### src/rtl/sd_sdram_writer_if.sv
`default_nettype none
// ============================================================================
//  Module      : sd_sdram_writer_if
//  Description : Burst-write bus between the SD picture writer and the SDRAM
//                controller (request/grant handshake, address, data pull).
//  Revision    : 1.0 - initial release
// ============================================================================
interface sd_sdram_writer_if #(
   parameter int ADDR_W = 22
);
   logic              wr_req;
   logic              wr_ack;
   logic [ADDR_W-1:0] wr_addr;
   logic              wr_data_req;
   logic [15:0]       wr_data;

   // Writer side: raises requests and supplies address/data
   modport master (
      output wr_req,
      output wr_addr,
      output wr_data,
      input  wr_ack,
      input  wr_data_req
   );

   // Controller side: grants requests and pulls data words
   modport slave (
      input  wr_req,
      input  wr_addr,
      input  wr_data,
      output wr_ack,
      output wr_data_req
   );
endinterface
`default_nettype wire

### src/rtl/sd_sdram_writer.sv
`default_nettype none
// ============================================================================
//  Module      : sd_sdram_writer
//  Description : Buffers 16-bit pixel words from the SD sector reader in a
//                show-ahead FIFO and writes them to SDRAM in fixed-length
//                bursts, advancing the address and wrapping once per frame.
//  Revision    : 1.0 - initial release
// ============================================================================
module sd_sdram_writer #(
   parameter int BURST_LEN   = 8,
   parameter int FIFO_DEPTH  = 16,
   parameter int FRAME_WORDS = 786432,
   parameter int ADDR_W      = 22
)(
   input  wire logic          SD_clk,
   input  wire logic          rst_n,
   input  wire logic [15:0]   mydata_i,
   input  wire logic          myvalid_i,
   sd_sdram_writer_if.master  wr_bus,
   output logic               frame_done,
   output logic               overflow,
   output logic               busy
);

   localparam int PTR_W  = $clog2(FIFO_DEPTH);
   localparam int CNT_W  = PTR_W + 1;
   localparam int BEAT_W = $clog2(BURST_LEN + 1);

   localparam logic [1:0] c_st_idle = 2'd0;
   localparam logic [1:0] c_st_req  = 2'd1;
   localparam logic [1:0] c_st_xfer = 2'd2;

   // Address sum is one bit wider so a frame size of 2**ADDR_W still compares
   localparam logic [ADDR_W:0] c_frame_end = (ADDR_W+1)'(FRAME_WORDS);
   localparam logic [ADDR_W:0] c_burst_inc = (ADDR_W+1)'(BURST_LEN);

   logic [1:0]        r_state;
   logic [1:0]        w_state_next;
   logic [15:0]       r_mem [FIFO_DEPTH];
   logic [PTR_W-1:0]  r_wptr;
   logic [PTR_W-1:0]  r_rptr;
   logic [CNT_W-1:0]  r_count;
   logic [BEAT_W-1:0] r_beat;
   logic [ADDR_W-1:0] r_addr;
   logic              r_frame_done;
   logic              r_overflow;

   logic              w_full;
   logic              w_empty;
   logic              w_push;
   logic              w_pop;
   logic              w_last_beat;
   logic [ADDR_W:0]   w_addr_sum;

   assign w_full      = (r_count == CNT_W'(FIFO_DEPTH));
   assign w_empty     = (r_count == '0);
   assign w_push      = myvalid_i && !w_full;
   // Pops only happen inside a granted burst and never from an empty FIFO
   assign w_pop       = (r_state == c_st_xfer) && wr_bus.wr_data_req && !w_empty;
   assign w_last_beat = w_pop && (r_beat == BEAT_W'(BURST_LEN - 1));
   assign w_addr_sum  = {1'b0, r_addr} + c_burst_inc;

   // Head word is forced to zero when empty so reset shows a clean bus
   assign wr_bus.wr_data = w_empty ? 16'h0000 : r_mem[r_rptr];
   assign wr_bus.wr_addr = r_addr;
   assign frame_done     = r_frame_done;
   assign overflow       = r_overflow;

   // Storage array: written on every accepted word, contents need no reset
   always_ff @(posedge SD_clk) begin
      if (w_push) r_mem[r_wptr] <= mydata_i;
   end

   // FIFO pointers, occupancy and sticky overflow flag
   always_ff @(posedge SD_clk or negedge rst_n) begin
      if (!rst_n) begin
         r_wptr     <= '0;
         r_rptr     <= '0;
         r_count    <= '0;
         r_overflow <= 1'b0;
      end else begin
         if (w_push) r_wptr <= r_wptr + 1'b1;
         if (w_pop)  r_rptr <= r_rptr + 1'b1;
         case ({w_push, w_pop})
            2'b10:   r_count <= r_count + 1'b1;
            2'b01:   r_count <= r_count - 1'b1;
            default: r_count <= r_count;
         endcase
         if (myvalid_i && w_full) r_overflow <= 1'b1;
      end
   end

   // Beat counter, burst address advance with frame wrap, frame_done pulse
   always_ff @(posedge SD_clk or negedge rst_n) begin
      if (!rst_n) begin
         r_beat       <= '0;
         r_addr       <= '0;
         r_frame_done <= 1'b0;
      end else begin
         r_frame_done <= 1'b0;
         if (w_last_beat) begin
            r_beat <= '0;
            if (w_addr_sum == c_frame_end) begin
               r_addr       <= '0;
               r_frame_done <= 1'b1;
            end else begin
               r_addr <= w_addr_sum[ADDR_W-1:0];
            end
         end else if (w_pop) begin
            r_beat <= r_beat + 1'b1;
         end
      end
   end

   // Burst FSM state register
   always_ff @(posedge SD_clk or negedge rst_n) begin
      if (!rst_n) r_state <= c_st_idle;
      else        r_state <= w_state_next;
   end

   // Burst FSM next-state: request once a full burst is buffered
   always_comb begin
      w_state_next = r_state;
      case (r_state)
         c_st_idle: if (r_count >= CNT_W'(BURST_LEN)) w_state_next = c_st_req;
         c_st_req:  if (wr_bus.wr_ack)                w_state_next = c_st_xfer;
         c_st_xfer: if (w_last_beat)                  w_state_next = c_st_idle;
         default:                                     w_state_next = c_st_idle;
      endcase
   end

   // Burst FSM outputs decoded from the registered state
   always_comb begin
      wr_bus.wr_req = (r_state == c_st_req);
      busy          = (r_state != c_st_idle);
   end

endmodule
`default_nettype wire

### src/flat_wrapper.sv
// flat-port wrapper written by rule: the top's interface ports become plain ports
module sd_sdram_writer_flat 
#(
   parameter int BURST_LEN   = 8,
   parameter int FIFO_DEPTH  = 16,
   parameter int FRAME_WORDS = 786432,
   parameter int ADDR_W      = 22
)
  (SD_clk, rst_n, mydata_i, myvalid_i, frame_done, overflow, busy, wr_bus_wr_req, wr_bus_wr_addr, wr_bus_wr_data, wr_bus_wr_ack, wr_bus_wr_data_req);
  sd_sdram_writer_if #(.ADDR_W(ADDR_W)) wr_bus_i ();
  input  wire logic SD_clk;
  input  wire logic rst_n;
  input  wire logic [15:0] mydata_i;
  input  wire logic myvalid_i;
  output logic frame_done;
  output logic overflow;
  output logic busy;
  output wire logic [$bits(wr_bus_i.wr_req)-1:0] wr_bus_wr_req;
  output wire logic [$bits(wr_bus_i.wr_addr)-1:0] wr_bus_wr_addr;
  output wire logic [$bits(wr_bus_i.wr_data)-1:0] wr_bus_wr_data;
  input wire logic [$bits(wr_bus_i.wr_ack)-1:0] wr_bus_wr_ack;
  input wire logic [$bits(wr_bus_i.wr_data_req)-1:0] wr_bus_wr_data_req;
  assign wr_bus_wr_req = wr_bus_i.wr_req;
  assign wr_bus_wr_addr = wr_bus_i.wr_addr;
  assign wr_bus_wr_data = wr_bus_i.wr_data;
  assign wr_bus_i.wr_ack = wr_bus_wr_ack;
  assign wr_bus_i.wr_data_req = wr_bus_wr_data_req;
  sd_sdram_writer #(.BURST_LEN(BURST_LEN), .FIFO_DEPTH(FIFO_DEPTH), .FRAME_WORDS(FRAME_WORDS), .ADDR_W(ADDR_W)) u_core (.SD_clk(SD_clk), .rst_n(rst_n), .mydata_i(mydata_i), .myvalid_i(myvalid_i), .wr_bus(wr_bus_i), .frame_done(frame_done), .overflow(overflow), .busy(busy));
endmodule
### config.mk
export PLATFORM = asap7
export DESIGN_NAME = sd_sdram_writer_flat
export DESIGN_NICKNAME = d
export VERILOG_FILES = /design/src/rtl/sd_sdram_writer_if.sv /design/src/rtl/sd_sdram_writer.sv /design/src/flat_wrapper.sv
export SDC_FILE = /design/constraint.sdc
export NUM_CORES = 1
export LEC_CHECK = 0
export BUFFER_PORTS_ARGS = -buffer_cell BUFx2_ASAP7_75t_R
export CAP_MARGIN = 20
export CORE_ASPECT_RATIO = 1.2
export CORE_UTILIZATION = 40
export CORNER = WC
export DETAILED_ROUTE_END_ITERATION = 16
export GPL_TIMING_DRIVEN = 0
export SLEW_MARGIN = 25
export SYNTH_ARGS = -nofsm -noshare
export SYNTH_HDL_FRONTEND = slang
export SYNTH_SLANG_ARGS = --single-unit
### constraint.sdc
# times in ps, capacitances in fF
create_clock -name SD_clk -period 519 [get_ports SD_clk]
set_clock_uncertainty 20 [all_clocks]
set_input_delay 25.95 -clock SD_clk [delete_from_list [all_inputs] [get_ports SD_clk]]
set_output_delay 25.95 -clock SD_clk [all_outputs]
set_load 5 [all_outputs]
### After elaboration in Yosys (flattened, before gate mapping)

Memories as Yosys holds them, arrays and structs flattened.
Index checks and enable logic that the tools add are counted.

* bits in registers: 43
* memory bits (writable): 256
* input port bits: 21
* output and inout bits: 42
* logic and storage cells: 52
* memories: 1

Memory list
* u_core.r_mem: depth 16, width 16, rd ports 1, clocked after memory_dff 0, write ports 1, RTL line sd_sdram_writer.sv:39 `logic [15:0] r_mem [FIFO_DEPTH];`

* add/sub/neg operators: 6
* order comparisons: 1
* equal/unequal tests: 10
* mux-type cells: 13
* reduce and logical (&&, ||, !) cells: 13

Operator list (count)
* adder 22 x 4 -> 23 bit (second input constant): 1
* equality test 23 x 20 -> 1 bit (second input constant): 1
* 2-to-1 mux 22 bit: 1
* 2-to-1 mux 16 bit: 1
* adder 4 x 1 -> 4 bit (second input constant): 3
* case mux 5 bit (2 select lines): 1
* 2-to-1 mux 4 bit: 2
* 2-to-1 mux 2 bit: 3
* inequality test 2 x 1 -> 1 bit (second input constant): 3
* case mux 2 bit (3 select lines): 1
* nonzero test 2 bit: 3
* adder 5 x 1 -> 5 bit (second input constant): 1
* equality test 5 bit (second input constant): 1
* greater-or-equal comparator 5 x 4 -> 1 bit (second input constant): 1
* logical AND 1 bit: 5
* logical NOT 5 bit: 1
* subtractor 5 x 1 -> 5 bit (second input constant): 1
* equality test 2 x 1 -> 1 bit (second input constant): 2
* equality test 2 bit (second input constant): 2
* equality test 4 x 3 -> 1 bit (second input constant): 1
* 2-to-1 mux 1 bit: 4
* AND reduction 3 bit: 1
* logical NOT 1 bit: 2
* logical NOT 2 bit: 1

### Depth between registers and ports, before layout

Gate-level depths: netlist of run 1.

* depth in word-level cells: 6
* gate-level depth with buffers: 9

### Worst setup path before layout of run 1

OpenSTA, ideal clock, no wires.

* path type: reg2reg
* start point: register u_core.r_count[2]
* end point: register u_core.r_count[2]
* library setup time: 34.5 ps
* data arrival time: 468.7 ps
* required time: 464.5 ps
* slack: -4.2 ps
* cell stages (with the launch flop): 10
* period minus slack after synthesis: 523.2 ps
* cells stage by stage: DFFASRHQNx1 -> AND5x1 -> OR3x1 -> BUFx3 -> NOR2x1 -> FAx1 -> INVx1 -> AND3x1 -> AO21x1 -> XNOR2x2

* word-level cells in the longest chain between the ends: 5
* elaborated cells on any way between the ends: 12
* those cells by class: 2 x add/sub; 3 x eq/ne; 1 x mux; 6 x reduce/logical

Ends and longest elaborated chain
* from (decl): RTL line sd_sdram_writer.sv:42 `logic [CNT_W-1:0] r_count;`
* from (signal assigned): RTL line sd_sdram_writer.sv:85 `2'b10: r_count <= r_count + 1'b1;`
* from (signal assigned): RTL line sd_sdram_writer.sv:86 `2'b01: r_count <= r_count - 1'b1;`
* from (signal assigned): RTL line sd_sdram_writer.sv:87 `default: r_count <= r_count;`
* equality test 5 bit / logical NOT 5 bit (equally long branches): RTL line sd_sdram_writer.sv:55, sd_sdram_writer.sv:56
* logical NOT 1 bit, on equally long branches: RTL line sd_sdram_writer.sv:57, sd_sdram_writer.sv:59
* logical AND 1 bit, on equally long branches: RTL line sd_sdram_writer.sv:57, sd_sdram_writer.sv:59
* equality test 2 x 1 -> 1 bit / equality test 2 bit (equally long branches): RTL line sd_sdram_writer.sv:84 `case ({w_push, w_pop})`
* case mux 5 bit (2 select lines) / nonzero test 2 bit (equally long branches)

Parallel ways exist; a longest one is shown, timed or not.
A chain may end at the register's enable or synchronous reset.

### Worst setup path in the final report of run 1

* start point: register u_core.r_rptr[0]
* end point: output port wr_bus_wr_data[2]

* word-level cells in the longest chain between the ends: 2

Ends and longest elaborated chain
* from (decl): RTL line sd_sdram_writer.sv:41 `logic [PTR_W-1:0] r_rptr;`
* from (signal assigned): RTL line sd_sdram_writer.sv:83 `if (w_pop) r_rptr <= r_rptr + 1'b1;`
* memory (16 x 16 bit)
* 2-to-1 mux 16 bit: RTL line sd_sdram_writer.sv:64 `assign wr_bus.wr_data = w_empty ? 16'h0000 : r_mem[r_rptr];`
* to (decl): RTL line flat_wrapper.sv:20 `output wire logic [$bits(wr_bus_i.wr_data)-1:0] wr_bus_wr_data;`

Every way passes these cells.

==> results.json, run 1 <==
{
  "dr.first_iter.drc_count": 319,
  "cp_slowest_cell": "DFFASRHQNx1",
  "multiInputGateArea_um2": 97.88,
  "routed_wirelength_um": 5590,
  "numCtsBuffers": 18,
  "grt_max_degree": 41,
  "final_nets": 1780,
  "core_region_area_um2": 496.0,
  "total_power_uw": 3299,
  "worst_pin_slew_ps": 120.4,
  "p_int_uw": 2127,
  "seq_area_um2": 89.81,
  "grt_pass1_vias": 12900,
  "n_antenna_cell": 0,
  "min_path_type": "in2reg",
  "synth_comb_area_leader": "compound AO/OA/AOI/OAI gates",
  "p_sw_uw": 1170,
  "wl_m2_um": 2130,
  "m4WireLength_um": 483,
  "synthAdderAreaFrac": 0.001013,
  "p_seq_frac": 0.362,
  "port-buffer-count": 59,
  "period_minus_slack_ps": 620.7,
  "timing.critical_path.buf_inv": 4,
  "async_flop_share": 0.1351,
  "synth_top_cell_by_area": "DFFHQNx1",
  "ff2ff_path_depth": 11,
  "yosysMostFrequentCell": "AO21x1",
  "dieWidth_um": 22.48,
  "dieArea_um2": 597.6,
  "cp_max_fo": 6,
  "comb_power_share": 0.514,
  "r2r_slack_ps": -20,
  "final_cell_count_no_fill": 1950,
  "area_growth_pct": 16.73,
  "antenna_left": 0,
  "synth_compound_gate_area_share": 0.2425,
  "clock_path_buffers": 3,
  "die_h_um": 26.58,
  "ioPinCount": 63,
  "critical_path.reg2reg.startpoint": "u_core.r_count[3]",
  "wl_per_cell_um": 2.867,
  "rows": 90,
  "p_clk_frac": 0.124,
  "start_kind": "flop",
  "power.leakage_uw": 2.727,
  "start_util": 0.4061,
  "powerDensity_mw_per_mm2": 14030,
  "final-setup-viol-count": 17,
  "cp_cell_sequence": "BUFx3 > BUFx12f > BUFx12f > AND2x2 > AO21x1 > AOI22x1 > OA21x2 > AO32x1 > BUFx6f",
  "slew_headroom": 0.6237,
  "synth_warnings": 1,
  "crit_family": "compound AO/OA/AOI/OAI gates",
  "dp_hpwl_um": 3833,
  "firstDrtPassIters": 5,
  "critical-path-max-stage-delay_ps": 103,
  "drc": 0,
  "synth_top_flop_cell": "DFFHQNx1",
  "avgSynthCellArea_um2": 0.1304,
  "cp_num_cells": 9,
  "worst_slack_ps": -101.7,
  "max_freq_mhz": 1611,
  "fin_crit_sh": 1.196,
  "ys_seq_area_frac": 0.4459,
  "synth_common_cells": "AO21x1, DFFHQNx1, NOR2x1",
  "r2r-end": "u_core.r_count[2]",
  "netlist.area_leader.share": 0.3706,
  "path_class": "reg2out",
  "synth.ff_latch_count": 296,
  "gp_congestion": 0.6194,
  "nFillCells": 2557,
  "drive_gt1_frac": 0.3181,
  "synth_xor_area_frac": 0.02324,
  "post-place-cells": 1825,
  "cts_num_sinks": 296,
  "root_buffer": "BUFx8",
  "status": "finished with violations",
  "violations": "setup timing",
  "startpoint": "u_core.r_rptr[0]",
  "grt-ovfl-total": 0,
  "grt_pass1_wl_um": 7948,
  "synthCells": 1545,
  "cp.required_ps": 473,
  "yosysUniqueCellTypes": 33,
  "endpoint": "wr_bus_wr_data[2]",
  "clock_latency_ps": 126,
  "path_common_cell": "BUFx12f",
  "rsz0062_at_grt": "yes",
  "m3_length_um": 2906,
  "vias": 14730,
  "finalHoldViolCount": 0,
  "cts_htree_levels": 1,
  "vias_per_cell": 7.552,
  "slew_viol_final": 0,
  "cts_tree": "done",
  "clk_pin_slew_worst_paths_ps": 27,
  "switching_share": 0.3545,
  "ys_top_cells_by_area": "DFFHQNx1, AO21x1, NOR2x1, DFFASRHQNx1, BUFx2",
  "max-vdd-ir-drop_mv": 6.538,
  "cap_violations": 0,
  "cp.arrival_ps": 575,
  "yosys.area_share.simple": 0.2129,
  "synth_area_um2": 201.4,
  "end_kind": "output pin",
  "grtUsageTotal": 0.1101,
  "final_util": 0.4740
}
==> layer usage <==
metal,vias to the layer above,share of wire,GRT usage
M6,0,0.00036,0
M5,2,0.012,0.01254
M7,-,0,0
M3,832,0.52,0.2428
M4,63,0.086,0.01942
M2,8355,0.38,0.2544
M1,5475,-,-
==> power by group through the flow <==
stage	logic, uW	clock network (uW)	registers, uW
2_1_floorplan	1250	0	1190
3_3_place_gp	1500	0	1210
3_5_place_dp	1510	0	1210
4_1_cts	1660	411	1190
5_1_grt	1750	427	1210
6_report	1700	410	1190
==> sequential cells by signal, summed over array words and instances, names as in the netlist <==
signal                 flops
u_core.r_rptr              4
u_core.r_mem             256
u_core.overflow            1
u_core.wr_bus.wr_addr     19
u_core.r_count             5
u_core.r_beat              4
u_core.r_wptr              4
u_core.frame_done          1
u_core.r_state             2
==> worst min-delay path by stage <==
stage	slack (ps)	start	to	cells after the start
global route	3	mydata_i[4]	u_core.r_mem[1][4]	5
detailed placement	50	rst_n	u_core.wr_bus.wr_addr[12]	1
global placement	55	u_core.r_mem[5][0]	u_core.r_mem[5][0]	1
floorplan	-22	rst_n	u_core.frame_done	0
CTS	0.08	mydata_i[8]	u_core.r_mem[1][8]	4
finish	7	mydata_i[4]	u_core.r_mem[1][4]	5
==> kinds of logic (layout without fill, tap and decap cells) <==
logic type / count (synthesis) / in the layout
AOI/OAI and AO/OA: 496 / 496
xor gates and xnor gates: 28 / 28
adders and majority gates: 1 / 1
buffers and inverters: 240 / 424
DFF: 296 / 296
other: 2 / 43
and+or+nand+nor: 482 / 482
==> worst reg2reg max path: stages (launching register included) <==
cell	delay, ps
DFFASRHQNx1	106
BUFx3	41
BUFx6f	25
AND4x2	34
AOI21x1	33
BUFx6f	40
NOR2x2	21
FAx1	49
INVx1	30
AND3x1	29
AO21x1	35
XNOR2x2	43
==> cell type report <==
cell class                 count  share of cell area
inverter                      95             0.01792
buffer                       128             0.05966
sequential                   296              0.3820
clock buffer                  27             0.02940
timing repair buffer         169             0.06288
tie                           43            0.008000
clock inverter                 5            0.001488
tap                          180             0.02233
multi-input combinational   1007              0.4163
==> placed cells by master, fill, tap and decap left out, drive strengths merged <==
cell type,n
AOI211,1
XNOR2,26
AND3,9
NAND2,93
AND2,86
AO32,18
BUF,324
OR5,4
DFFHQN,256
OA211,54
OA21,52
AO21,301
AOI22,16
AOI21,2
AND5,4
OAI21,52
INV,100
NOR2,231
OR3,31
AND4,11
OR2,2
TIELO,3
FA,1
TIEHI,40
DFFASRHQN,40
OR4,11
XOR2,2
==> per-stage QoR <==
step	hold slack [ps]	setup slack, ps	TNS (ps)	instance area (um2)
2_1_floorplan	-22.30	0.1587	0	203.4
3_3_place_gp	54.57	-84.95	-1870	212.9
3_5_place_dp	49.56	-84.11	-2048	213.0
4_1_cts	0.08495	-93.08	-1459	231.3
5_1_grt	2.665	-108.9	-1765	235.1
6_report	6.698	-101.7	-1573	235.1
==> what timing repair did <==
action | 4_1_cts | 5_1_grt
cloned | 6 | 2
hold buffers | 67 | 1
setup endpoints to repair | 158 | 192
hold endpoints to repair | 179 | 5
setup buffers | 25 | 9
pin swaps | 31 | 13
Power figures use the tool's default switching activity.
==> run 2: changes to the inputs <==
--- a/config.mk
+++ b/config.mk
@@ -8,10 +8,12 @@
 export BUFFER_PORTS_ARGS = -buffer_cell BUFx2_ASAP7_75t_R
 export CAP_MARGIN = 20
 export CORE_ASPECT_RATIO = 1.2
-export CORE_UTILIZATION = 40
+export CORE_UTILIZATION = 55
 export CORNER = WC
 export DETAILED_ROUTE_END_ITERATION = 16
 export GPL_TIMING_DRIVEN = 0
+export PLACE_DENSITY = 0.77
+export SKIP_LAST_GASP = 1
 export SLEW_MARGIN = 25
 export SYNTH_ARGS = -nofsm -noshare
 export SYNTH_HDL_FRONTEND = slang
==> run 2 against run 1 <==
Net effect:
- the run still ends with setup timing unresolved
- routed wire length fell by 7.6%
- worst setup slack worse by 11 ps
- critical path depth is the same
- final cell count increased by 0.41%
- register-to-register slack better by 5 ps
- count of clock-buffer cells in the layout grew 39
- global-route usage grew 2.6 points
- non-clock buffer count fell by 1
- combinational power shrank 3%
- die area down 25%
- sequential share of layout area is essentially flat
- fmax decreased by 1.7%
- critical path type unchanged
- critical endpoint is now wr_bus_wr_data[9]
- largest cell class unchanged
- highest routed layer is now M5
==> results.json, run 2 (synthesis results as in run 1) <==
{
  "status": "finished with violations",
  "violations": "setup timing",
  "drc": 0,
  "path_class": "reg2out",
  "rows": 77,
  "cts_htree_levels": 2,
  "die_h_um": 22.96,
  "cts_tree": "done",
  "clock_path_buffers": 3,
  "port-buffer-count": 59,
  "clk_pin_slew_worst_paths_ps": 24,
  "slew_headroom": 0.6488,
  "routed_wirelength_um": 5165,
  "cp.arrival_ps": 586,
  "cp_max_fo": 7,
  "period_minus_slack_ps": 631.6,
  "area_growth_pct": 16.61,
  "clock_latency_ps": 143,
  "grt-ovfl-total": 0,
  "n_antenna_cell": 0,
  "fin_crit_sh": 1.217,
  "vias": 14980,
  "final_common_cell": "AO21x1",
  "grt_pass1_wl_um": 7559,
  "slew_viol_final": 0,
  "dieWidth_um": 19.47,
  "ff2ff_path_depth": 9,
  "grt_max_degree": 41,
  "wl_per_cell_um": 2.638,
  "worst_slack_ps": -112.6,
  "hp-start": "mydata_i[6]",
  "dieArea_um2": 447.0,
  "grtUsageTotal": 0.1363,
  "final-setup-viol-count": 34,
  "firstDrtPassIters": 4,
  "holdPathStages": 5,
  "finalHoldViolCount": 0,
  "layout_common_cells": "AO21x1, DFFHQNx1, NOR2x1",
  "end_kind": "output pin",
  "dp_hpwl_um": 3538,
  "vias_per_cell": 7.648,
  "worst_pin_slew_ps": 112.4,
  "power.leakage_uw": 2.669,
  "gp_congestion": 0.6390,
  "ioPinCount": 63,
  "critical_path.reg2reg.startpoint": "u_core.r_count[2]",
  "final_nets": 1798,
  "root_buffer": "BUFx4",
  "wl_m2_um": 1753,
  "setup_tns_ps": -1850,
  "post-place-cells": 1799,
  "cp.required_ps": 473,
  "drive_gt1_frac": 0.3287,
  "final_cell_count_no_fill": 1958,
  "antenna_left": 0,
  "powerDensity_mw_per_mm2": 14070,
  "cap_violations": 0,
  "min_path_type": "in2reg",
  "nFillCells": 1785,
  "rsz0062_at_grt": "yes",
  "cts_num_sinks": 296,
  "m4WireLength_um": 653,
  "m3_length_um": 2632,
  "hold_end": "u_core.r_mem[1][6]",
  "fin_area_um2": 234.9,
  "numCtsBuffers": 37,
  "start_kind": "flop",
  "dr.first_iter.drc_count": 344,
  "final_util": 0.6477,
  "max-vdd-ir-drop_mv": 4.190,
  "largest_reg_flops": 256,
  "core_region_area_um2": 362.6,
  "dpl_cell_area_um2": 212.2,
  "max_freq_mhz": 1583,
  "regMostFlops": "u_core.r_mem",
  "r2r-end": "u_core.wr_bus.wr_addr[11]",
  "start_util": 0.5554,
  "r2r_slack_ps": -14,
  "grt_pass1_vias": 13050
}
==> run 2: cell count changes in the layout (fill, tap and decap cells not counted), sizes merged <==
cell | previous run | this run
BUF | 324 | 362
INV | 100 | 96
==> run 2: per-stage QoR <==
stage | hold slack [ps] | setup WS [ps] | total power (uW)
finish | 7.516 | -112.6 | 3305
global route | 0.5468 | -125.5 | 3388
CTS | 1.129 | -103.8 | 3263
detailed placement | 46.83 | -71.67 | 2702
global placement | 54.69 | -67.43 | 2690
floorplan | -22.30 | 0.1587 | 2444
==> run 2: what timing repair did <==
| action | in CTS | in global routing |
|---|---|---|
| hold buffers | 73 | 5 |
| setup buffers | 14 | 13 |
| setup endpoints to repair | 165 | 210 |
| hold endpoints to repair | 308 | 24 |
| cloned | 3 | 4 |
| pin swaps | 20 | 18 |
==> run 2: worst max path at each step <==
stage | start | endpoint | cells past startpoint
floorplan | u_core.r_count[2] | u_core.r_count[2] | 9
global placement | u_core.r_rptr[0] | wr_bus_wr_data[1] | 9
detailed placement | u_core.r_rptr[0] | wr_bus_wr_data[1] | 9
CTS | u_core.r_rptr[0] | wr_bus_wr_data[2] | 9
global route | u_core.r_rptr[0] | wr_bus_wr_data[1] | 9
finish | u_core.r_rptr[0] | wr_bus_wr_data[9] | 9
==> run 2: critical path: stages (launching register included) <==
cell and delay, ps:
DFFASRHQNx1 103, BUFx3 47, BUFx12f 35, BUFx12f 28, AND2x2 29, AO21x1 39
AOI22x1 25, OA21x2 44, AO32x1 50, BUFx6f 36
==> run 2: cell type report <==
class                   count  area [um2]  share of cell area
clock inverters             1     0.04374           0.0001862
plain buffers             128       12.96             0.05519
flip-flops and latches    296       89.81              0.3824
inverters                  95       4.214             0.01794
well taps                 154       4.491             0.01912
tie cells                  43       1.881            0.008008
repair buffers            168       14.08             0.05997
multi-input cells        1007       97.72              0.4161
clock buffers              66       9.652             0.04110
==> run 2: per-layer routing <==
| metal | vias to the layer above | part of all wire | GRT usage |
|---|---|---|---|
| M6 | 0 | 0 | 0 |
| M5 | 0 | 0.024 | 0.02574 |
| M2 | 8277 | 0.34 | 0.3052 |
| M3 | 1067 | 0.51 | 0.2924 |
| M4 | 105 | 0.13 | 0.03824 |
| M1 | 5526 | - | - |
| M7 | - | 0 | 0 |
==> run 2: report_power, final <==
part	switching [uW]	internal [uW]	total (uW)
clock	192	267	459
sequential	187	1010	1200
combinational	775	873	1650
